[src/rtl/cint_sequencer.sv]
// CINT0 sequencer: pushes the return PC onto the stack page for a CALL, or resets the stack for an RST, then loads the PC target.
// Optional interrupt-mask output irq_enable is built only when CINT_IRQ_MASK_EN is defined.
module cint_sequencer #(
    parameter logic [15:0] CALL_VECTOR = 16'h0008,
    parameter logic [15:0] RST_VECTOR  = 16'h0000,
    parameter logic [7:0]  STACK_PAGE  = 8'h01
) (
    input  logic        CLK,
    input  logic        notRESET,
    input  logic        enable_cint,
    input  logic        P2_Reset_CINT,
    input  logic        P2_Set_CINT0_RST,
    input  logic        P2_Set_CINT0_CALL,
    input  logic [15:0] pc_in,
    input  logic        mem_ready,
    output logic        mem_we,
    output logic [15:0] mem_addr,
    output logic [7:0]  mem_wdata,
    output logic        pc_load,
    output logic [15:0] pc_value,
    output logic        busy,
    output logic [7:0]  sp,
`ifdef CINT_IRQ_MASK_EN
    output logic        irq_enable,
`endif
    output logic        stack_ovf
);

    typedef enum logic [1:0] {
        IDLE    = 2'd0,
        PUSH_HI = 2'd1,
        PUSH_LO = 2'd2,
        LOAD    = 2'd3
    } state_t;

    state_t      state;
    state_t      next_state;
    logic [15:0] pc_latch;
    logic [15:0] target;
    logic        is_rst;
    logic        dec_sp;
    logic        accept;
    logic        take_rst;
    logic        take_call;

    // RST wins over CALL when both variant inputs are high.
    assign accept    = (state == IDLE) && enable_cint && P2_Reset_CINT;
    assign take_rst  = accept && P2_Set_CINT0_RST;
    assign take_call = accept && !P2_Set_CINT0_RST && P2_Set_CINT0_CALL;
    assign busy      = (state != IDLE);

    always_ff @(posedge CLK or negedge notRESET) begin
        if (!notRESET) begin
            state <= IDLE;
        end else begin
            state <= next_state;
        end
    end

    always_comb begin
        next_state = state;
        mem_we     = 1'b0;
        mem_addr   = 16'h0000;
        mem_wdata  = 8'h00;
        pc_load    = 1'b0;
        pc_value   = 16'h0000;
        dec_sp     = 1'b0;
        case (state)
            IDLE: begin
                if (take_rst) begin
                    next_state = LOAD;
                end else if (take_call) begin
                    next_state = PUSH_HI;
                end
            end
            PUSH_HI: begin
                mem_we    = 1'b1;
                mem_addr  = {STACK_PAGE, sp};
                mem_wdata = pc_latch[15:8];
                if (mem_ready) begin
                    dec_sp     = 1'b1;
                    next_state = PUSH_LO;
                end
            end
            PUSH_LO: begin
                mem_we    = 1'b1;
                mem_addr  = {STACK_PAGE, sp};
                mem_wdata = pc_latch[7:0];
                if (mem_ready) begin
                    dec_sp     = 1'b1;
                    next_state = LOAD;
                end
            end
            LOAD: begin
                pc_load    = 1'b1;
                pc_value   = target;
                next_state = IDLE;
            end
            default: next_state = IDLE;
        endcase
    end

    // Datapath: return address, target, stack pointer and the sticky wrap flag.
    always_ff @(posedge CLK or negedge notRESET) begin
        if (!notRESET) begin
            pc_latch   <= 16'h0000;
            target     <= 16'h0000;
            is_rst     <= 1'b0;
            sp         <= 8'hFF;
            stack_ovf  <= 1'b0;
`ifdef CINT_IRQ_MASK_EN
            irq_enable <= 1'b1;
`endif
        end else begin
            if (accept) begin
                pc_latch <= pc_in;
            end
            if (take_rst) begin
                target     <= RST_VECTOR;
                is_rst     <= 1'b1;
`ifdef CINT_IRQ_MASK_EN
                irq_enable <= 1'b1;
`endif
            end else if (take_call) begin
                target     <= CALL_VECTOR;
                is_rst     <= 1'b0;
`ifdef CINT_IRQ_MASK_EN
                irq_enable <= 1'b0;
`endif
            end
            if (dec_sp) begin
                sp <= sp - 8'd1;
                if (sp == 8'h00) begin
                    stack_ovf <= 1'b1;
                end
            end else if ((state == LOAD) && is_rst) begin
                sp <= 8'hFF;
            end
        end
    end

endmodule

[config.mk]
export PLATFORM = asap7
export DESIGN_NAME = cint_sequencer
export DESIGN_NICKNAME = d
export VERILOG_FILES = /design/src/rtl/cint_sequencer.sv
export SDC_FILE = /design/constraint.sdc
export NUM_CORES = 1
export LEC_CHECK = 0
export ABC_AREA = 1
export BUFFER_PORTS_ARGS = -buffer_cell BUFx2_ASAP7_75t_R
export CORE_ASPECT_RATIO = 0.8
export CORE_MARGIN = 0.75
export CORE_UTILIZATION = 36
export CORNER = WC
export CTS_BUF_LIST = BUFx4_ASAP7_75t_R
export DETAILED_ROUTE_END_ITERATION = 6
export HOLD_SLACK_MARGIN = 3.0
export PLACE_DENSITY_LB_ADDON = 0.1
export SLEW_MARGIN = 20
export SYNTH_ARGS = -nofsm -noshare
export SYNTH_HDL_FRONTEND = slang
export SYNTH_SLANG_ARGS = --single-unit
export TNS_END_PERCENT = 50
[constraint.sdc]
# times in ps, capacitances in fF
create_clock -name CLK -period 480 [get_ports CLK]
set_input_delay 24 -clock CLK [delete_from_list [all_inputs] [get_ports CLK]]
set_output_delay 24 -clock CLK [all_outputs]
set_load 1 [all_outputs]
==> reports/qor.csv, run 1 <==
metric,value,unit
status,"finished, final reports clean",
Setup crit end kind,output pin,
Core Region,66.92,um2
PostCTS Resize Cnt,0,
relative slew slack,59.31,%
global-route usage over all layers,6.353,%
PwrDens,10220,nW/um2
vias in the first global route,1869,
adder-cell share of the synthesized area,0,%
Area growth syn-to-layout,35.53,%
synth top area cells,"DFFASRHQNx1, NOR2x1, AO21x1, BUFx2, OAI22x1",
Max-Cap Viols,0,
xor and xnor area share after synthesis,1.307,%
Post-CTS Setup Inserts,0,
Critical Path Slowest Stage Cell,DFFASRHQNx1,
DRC viols,0,
H-tree Lvls,2,
Lkg Pwr,304.9,nW
yosys warns,1,
Multi-input gate area,10.18,um2
CTS buffer count,5,
simple-gate share of the synthesized area,20.74,%
Worst Hold Class,input pin to flop,
Final Hold Fails,0,
Arrival @ worst endpoint,395,ps
Critical Path Start,state[1],
syn_area_per_cell,0.1371,um2
R2R Setup Slk,79,ps
crit path cell chain,XOR2x2 -> AND2x2 -> BUFx2,
total power draw,339.9,uW
wire length on M3,195,um
CP startpoint kind,flop,
Hold Startpoint,pc_in[3],
Iter 0 DRT Violations,39,
Max Freq,2387,MHz
# port buffers,52,
FP Rows,27,
top cell type's share of synthesized area,44.80,%
vias per cell,5.208,
largest net degree at the start of global routing,21,
M4 wire length,40,um
Die Y,8.884,um
largest family of logic cells by synthesized area,simple AND/OR/NAND/NOR gates,
fin. max-slew vios,0,
critical path class,flop to output pin,
RR Startpoint,state[0],
# fillers,412,
via count,1828,
total grt overflow,0,
count of unique library cells instantiated by Yosys,24,
post-DP HPWL,343.4,um
maximum VDD drop,2.098,mV
RSZ-0062 raised after global routing,no,
M2 wire length,184,um
CP required,456,ps
CTS tree,built,
DIE AREA,95.33,um2
DR WL/cell,1.288,um
Setup Slack @ Placement,76.50,ps
Seq. cell area,10.99,um2
Worst Path Max Fanout,13,
Bufs on Longest Clock Path,2,
Num Clock Sinks,29,
final hold slack,4.095,ps
final setup margin,61.04,ps
Worst-Margin Slew,130.2,ps
fraction of layout cells with a size suffix above 1,40.07,%
global-route wire length before repair,768,um
IO Pins,75,
#FFs+latches synth,29,
Fin Setup TNS,0,ps
Routed WL,452,um
# nets final,320,
Clock Tree Root,BUFx4,
antenna-violating nets left,0,
Final Wtd Congestion,0.5243,
post-synthesis compound-gate area fraction,19.43,%
Worst path max stage delay,142,ps
"CTS clk-pin slew, worst paths",27,ps
die width,10.73,um
cell area after synthesis,24.54,um2
drt pass-1 iters,4,
largest area contributor in the netlist,DFFASRHQNx1,
Final period util,87.28,%
Mapped Cells,179,
post-synthesis sequential area ratio,44.80,%
Setup Skew,3.189,ps
Final setup viols,0,
time the worst path needs with I/O delays and setup,419.0,ps
# diodes,0,
"Clk Latency, worst-skew pair",75,ps
Initial Util,36.67,%
[cell type report]
class / instances / share of cell area [%]
clock buffers: 6 / 1.841
clock inverters: 1 / 0.1754
inverters: 21 / 2.937
multi-input cells: 99 / 30.60
flip-flops and latches: 29 / 33.06
well taps: 54 / 4.735
tie cells: 51 / 6.708
repair buffers: 90 / 19.95
[path summary, 6_finish.rpt]
check,cells past startpoint,to
min in group asynchronous,3,pc_latch[1]
worst min register to register,1,stack_ovf
max in group asynchronous,3,sp[0]
worst min-delay path,3,pc_latch[3]
worst max register to register,6,sp[6]
worst max-delay path,3,mem_addr[3]
[stage by stage]
stage          area, um2  util [%]  instances
2_1_floorplan      26.68         -        228
3_3_place_gp       29.96     44.77        308
3_5_place_dp       29.96     44.77        308
4_1_cts            32.89     49.15        346
5_1_grt            33.26     49.70        351
6_report           33.26     49.70        351
[timing repair]
item                       4_1_cts  5_1_grt
hold endpoints to repair        31        5
hold buffers                    31        5
setup endpoints to repair        0        0
[registers in the layout (all words and copies together), names as in the netlist]
name and count:
pc_latch 16, sp 8, state 2, is_rst 1, stack_ovf 1, target 1
[cells in the mapped netlist, drive strengths merged]
library cell  instances
AND2                 12
AND3                  2
AO21                 22
AOI21                 2
BUF                  28
DFFASRHQN            29
INV                  21
NAND2                 9
NAND3                 3
NOR2                 26
OAI21                11
OAI22                 9
OR3                   1
TIEHI                 1
TIELO                 1
XOR2                  2
[metal layers]
layer  vias up  track usage, %  part of all wire [%]
M1         728               -                     -
M3         110           11.35                    43
M5           0           2.944                   7.1
M6           0               0                     0
M7           -               0                     0
M4          47           2.388                   8.8
M2         943           14.72                    41
[critical path, delay by kind of cell, from the launching register on]
kind | cells | cell delay [ps]
XOR/XNOR | 1 | 102
flip-flops | 1 | 142
AND/OR/NAND/NOR | 1 | 45
buffers and inverters | 1 | 27
[cell usage in the layout, fill, tap and decap left out, drive strengths merged]
master and n:
AND2 12, AND3 2, AO21 22, AOI21 2
BUF 96, DFFASRHQN 29, INV 22, NAND2 9
NAND3 3, NOR2 26, OAI21 11, OAI22 9
OR3 1, TIEHI 29, TIELO 22, XOR2 2
[logic make-up after synthesis]
logic type,Yosys count
DFF,29
other,2
and+or+nand+nor,53
AOI/OAI and AO/OA,44
buffers and inverters,49
xor gates and xnor gates,2
[power breakdown]
part           total [mW]  switching, mW  internal (mW)
combinational       0.184         0.0877         0.0965
sequential          0.120         0.0256         0.0944
clock              0.0355         0.0175         0.0179
total               0.340          0.131          0.209
(Power assumes the default switching activity.)
==> run 2, diff against run 1 <==
- CAP_MARGIN: unset -> 30
- CORE_UTILIZATION: 36 -> 51
==> run 2 against run 1 <==
Compared with the run above: worst hold slack better by 2.6 ps; register-to-register slack is essentially flat; final cell count is 3.4% lower.
==> reports/qor.csv, run 2 (synthesis gave the netlist of run 1 again) <==
metric,value,unit
Bufs on Longest Clock Path,2,
# port buffers,52,
global-route usage over all layers,8.137,%
# diodes,0,
total grt overflow,0,
drt pass-1 iters,4,
Fin Setup TNS,0,ps
Lkg Pwr,303.0,nW
DIE AREA,71.30,um2
cell family with most CP delay,flip-flops,
time the worst path needs with I/O delays and setup,415.4,ps
Comb pwr share,54.2,%
Worst Path Max Fanout,13,
max reg flops,16,
WP buf/inv,1,
Initial Util,53.50,%
DRC viols,0,
RR Startpoint,state[0],
total power draw,341.6,uW
CP startpoint kind,flop,
Top reg by flops,pc_latch,
Max Freq,2407,MHz
RSZ-0062 raised after global routing,no,
fin. max-slew vios,0,
Worst-Margin Slew,210.4,ps
post-DP HPWL,337.3,um
relative slew slack,34.25,%
largest net degree at the start of global routing,30,
R2R depth,6,
clock power share,10.5,%
PwrDens,10410,nW/um2
Area growth syn-to-layout,33.75,%
Max-Cap Viols,0,
"commonest cells after routing, fill and taps aside","BUFx2, DFFASRHQNx1, TIEHIx1",
Arrival @ worst endpoint,391,ps
Worst path max stage delay,142,ps
Clock Tree Root,BUFx4,
# nets final,318,
Sw Pwr,132.5,uW
fraction of layout cells with a size suffix above 1,39.66,%
vias per cell,5.513,
"CTS clk-pin slew, worst paths",27,ps
H-tree Lvls,2,
crit path cell chain,XOR2x2 -> AND2x2 -> BUFx2,
Num Clock Sinks,29,
via count,1869,
Final period util,86.54,%
FP Rows,22,
IO Pins,75,
Final Hold Fails,0,
CTS tree,built,
placed cell areas,29.60,um2
Critical Path Slowest Stage Cell,DFFASRHQNx1,
Final Wtd Congestion,0.5563,
CP required,456,ps
biggest regs,"pc_latch (16), sp (8), state (2)",
Final setup viols,0,
vias in the first global route,1778,
Core Region,45.87,um2
"most common cell after layout, fill and taps aside",BUFx2,
"Clk Latency, worst-skew pair",75,ps
DR WL/cell,1.357,um
R2R Setup Slk,80,ps
die width,9.255,um
critical path class,flop to output pin,
Die Y,7.704,um
antenna-violating nets left,0,
finished layout cell area,32.82,um2
Worst R2R End,sp[6],
CTS buffer count,5,
Routed WL,460,um
Critical Path Start,state[1],
Setup Skew,3.151,ps
CP Depth,3,
global-route wire length before repair,746,um
Setup crit end kind,output pin,
CP endpoint,mem_addr[5],
Worst Hold Class,input pin to flop,
Sw Share,38.80,%
maximum VDD drop,3.381,mV
internal power,208.7,uW
# fillers,263,
status,"finished, final reports clean",
Iter 0 DRT Violations,20,
sequential power share,35.4,%
-- run 2: tightest hold or removal path, delay by kind of cell --
family	cells	cell delay (ps)
compound gates	1	31
buf+inv	2	50
-- run 2: per-stage QoR --
step | hold slack, ps | util (%) | worst slack, ps | instances
6_report | 6.678 | 71.55 | 64.62 | 339
5_1_grt | 4.083 | 71.55 | 48.18 | 339
4_1_cts | 3.008 | 70.76 | 60.65 | 334
3_5_place_dp | 59.24 | 64.53 | 79.44 | 297
3_3_place_gp | 59.88 | 64.53 | 89.88 | 297
2_1_floorplan | -18.84 | - | 111.4 | 228
-- run 2: power groups by stage --
stage | clock network [mW] | registers, mW | logic, mW
after floorplan | 0 | 0.117 | 0.144
after global placement | 0 | 0.122 | 0.181
after detailed placement | 0 | 0.122 | 0.182
after CTS | 0.0357 | 0.121 | 0.186
after global routing | 0.0381 | 0.123 | 0.197
final | 0.0358 | 0.121 | 0.185
-- run 2: layer usage --
metal	track usage, %	wire (um)	vias up
M1	-	-	724
M2	18.03	168	966
M3	14.22	210	136
M4	4.136	54	43
M5	3.956	26	0
M6	0	0	0
M7	0	0	-
-- run 2: layout make-up --
cell class              instances  area, um2  share of cell area, %
tie cells                      51      2.231                  6.797
flip-flops and latches         29      10.99                  33.50
clock inverters                 1    0.05832                 0.1777
clock buffers                   6     0.6124                  1.866
well taps                      44      1.283                  3.909
multi-input cells              99      10.18                  31.01
repair buffers                 88      6.488                  19.77
inverters                      21     0.9769                  2.976
-- run 2: worst min-delay path by stage --
stage | start | to | slack (ps) | cells after the start
2_1_floorplan | notRESET | sp[0] | -19 | 0
3_3_place_gp | mem_ready | state[1] | 60 | 2
3_5_place_dp | mem_ready | state[1] | 59 | 2
4_1_cts | pc_in[10] | pc_latch[10] | 3 | 3
5_1_grt | pc_in[5] | pc_latch[5] | 4 | 3
6_report | pc_in[5] | pc_latch[5] | 7 | 3
-- run 2: repair_timing --
action,CTS,global route
gates resized for setup,0,0
hold buffers,30,5
setup buffers,0,0
endpoints found under the hold margin,39,5
==> run 3, diff against run 2 <==
- MAX_ROUTING_LAYER: unset -> M5
==> run 3 against run 2 <==
Compared with the run above: via count fell by 5.1%; critical path type unchanged; register-to-register slack improved by 4 ps; setup slack improved by 0.75 ps; sequential power about the same; die area unchanged.
==> reports/qor.csv, run 3 (synthesis gave the netlist of run 1 again) <==
metric,value,unit
status,"finished, final reports clean",
critical path class,flop to output pin,
relative slew slack,34.48,%
total grt overflow,0,
max reg flops,16,
Final Hold Fails,0,
Worst Path Max Fanout,13,
Area growth syn-to-layout,30.78,%
# port buffers,52,
H-tree Lvls,2,
vias in the first global route,1794,
DIE AREA,71.30,um2
Final setup viols,0,
# fillers,273,
wire length on M3,196,um
M4 wire length,38,um
Final Non-Filler Cells,329,
Setup Skew,3.413,ps
Arrival @ worst endpoint,391,ps
antenna-violating nets left,0,
Worst Hold Path Cells,3,
Cells after DPL,297,
via count,1773,
drt pass-1 iters,2,
M2 wire length,177,um
R2R Setup Slk,84,ps
R2R depth,5,
Max Freq,2412,MHz
FP Rows,22,
Top Layer Used,M5,
Iter 0 DRT Violations,9,
PwrDens,10570,nW/um2
CP Depth,3,
Worst Hold Class,input pin to flop,
Core Region,45.87,um2
Worst R2R End,pc_latch[12],
Bufs on Longest Clock Path,2,
# diodes,0,
Worst path max stage delay,142,ps
# nets final,308,
"commonest cells after routing, fill and taps aside","BUFx2, DFFASRHQNx1, TIEHIx1",
time the worst path needs with I/O delays and setup,414.6,ps
Max-Cap Viols,0,
RR Startpoint,state[0],
Clock Tree Root,BUFx4,
fraction of layout cells with a size suffix above 1,37.54,%
DR WL/cell,1.328,um
RSZ-0062 raised after global routing,no,
Final period util,86.38,%
Critical Path Start,state[1],
maximum VDD drop,3.695,mV
largest net degree at the start of global routing,30,
CTS tree,built,
Setup crit end kind,output pin,
Lkg Pwr,293.6,nW
vias per cell,5.389,
utilization after layout,69.96,%
DRC viols,0,
final setup margin,65.37,ps
fin. max-slew vios,0,
Setup Slack @ Placement,80.44,ps
CP endpoint,mem_addr[5],
Worst-Margin Slew,209.7,ps
total power draw,339.1,uW
Fin Setup TNS,0,ps
Final Wtd Congestion,0.6151,
Num Clock Sinks,29,
CP required,456,ps
biggest regs,"pc_latch (16), sp (8), state (2)",
cell family with most CP delay,flip-flops,
Die Y,7.704,um
"Clk Latency, worst-skew pair",74,ps
CTS buffer count,5,
"CTS clk-pin slew, worst paths",28,ps
Initial Util,53.50,%
crit path cell chain,XOR2x2 -> AND2x2 -> BUFx2,
finished layout cell area,32.09,um2
Critical Path Slowest Stage Cell,DFFASRHQNx1,
Routed WL,437,um
"most common cell after layout, fill and taps aside",BUFx2,
final hold slack,3.964,ps
WP buf/inv,1,
global-route usage over all layers,10.45,%
IO Pins,75,
CP startpoint kind,flop,
post-DP HPWL,334,um
global-route wire length before repair,762,um
die width,9.255,um
Top reg by flops,pc_latch,
Post-CTS Setup Inserts,0,
placed cell areas,29.60,um2
## run 3: changes by cell type in the layout (fill, tap and decap cells not counted), sizes merged
| cell | before | now |
|---|---|---|
| BUF | 94 | 84 |
## run 3: how the worst min path moves through the flow
stage                         start            to  slack, ps
after floorplan            notRESET         sp[0]        -19
after global placement    mem_ready      state[1]         60
after detailed placement  mem_ready      state[1]         59
after CTS                 pc_in[12]  pc_latch[12]          3
after global routing      pc_in[14]  pc_latch[14]          3
final                      pc_in[1]   pc_latch[1]          4
## run 3: final cells by class
cell class                      instances  area [um2]  share of cell area, %
Inverter                               21      0.9769                  3.044
Sequential cell                        29       10.99                  34.26
Clock buffer                            6      0.6124                  1.908
Timing Repair Buffer                   78       5.759                  17.95
Multi-Input combinational cell         99       10.18                  31.71
Clock inverter                          1     0.05832                 0.1817
Tap cell                               44       1.283                  3.998
Tie cell                               51       2.231                  6.951
## run 3: tightest hold or removal path: cells and delay by family
family          cells  cell delay, ps
compound gates      1              30
buf+inv             2              50
## run 3: what timing repair did
action                    in CTS  in global routing
gates resized for setup        0                  0
hold buffers                  23                  2
hold endpoints to repair      39                  2
## run 3: where the power goes
part | total, mW | internal, mW | switching [mW]
Clock | 0.0353 | 0.0179 | 0.0174
Combinational | 0.183 | 0.0955 | 0.0876
Sequential | 0.120 | 0.0944 | 0.0260
Total | 0.339 | 0.208 | 0.131
## run 3: layer usage
metal | vias to the layer above | track usage (%)
M7 | - | -
M6 | 0 | -
M5 | 0 | 3.152
M4 | 38 | 3.513
M3 | 106 | 14.72
M2 | 925 | 18.13
M1 | 704 | -
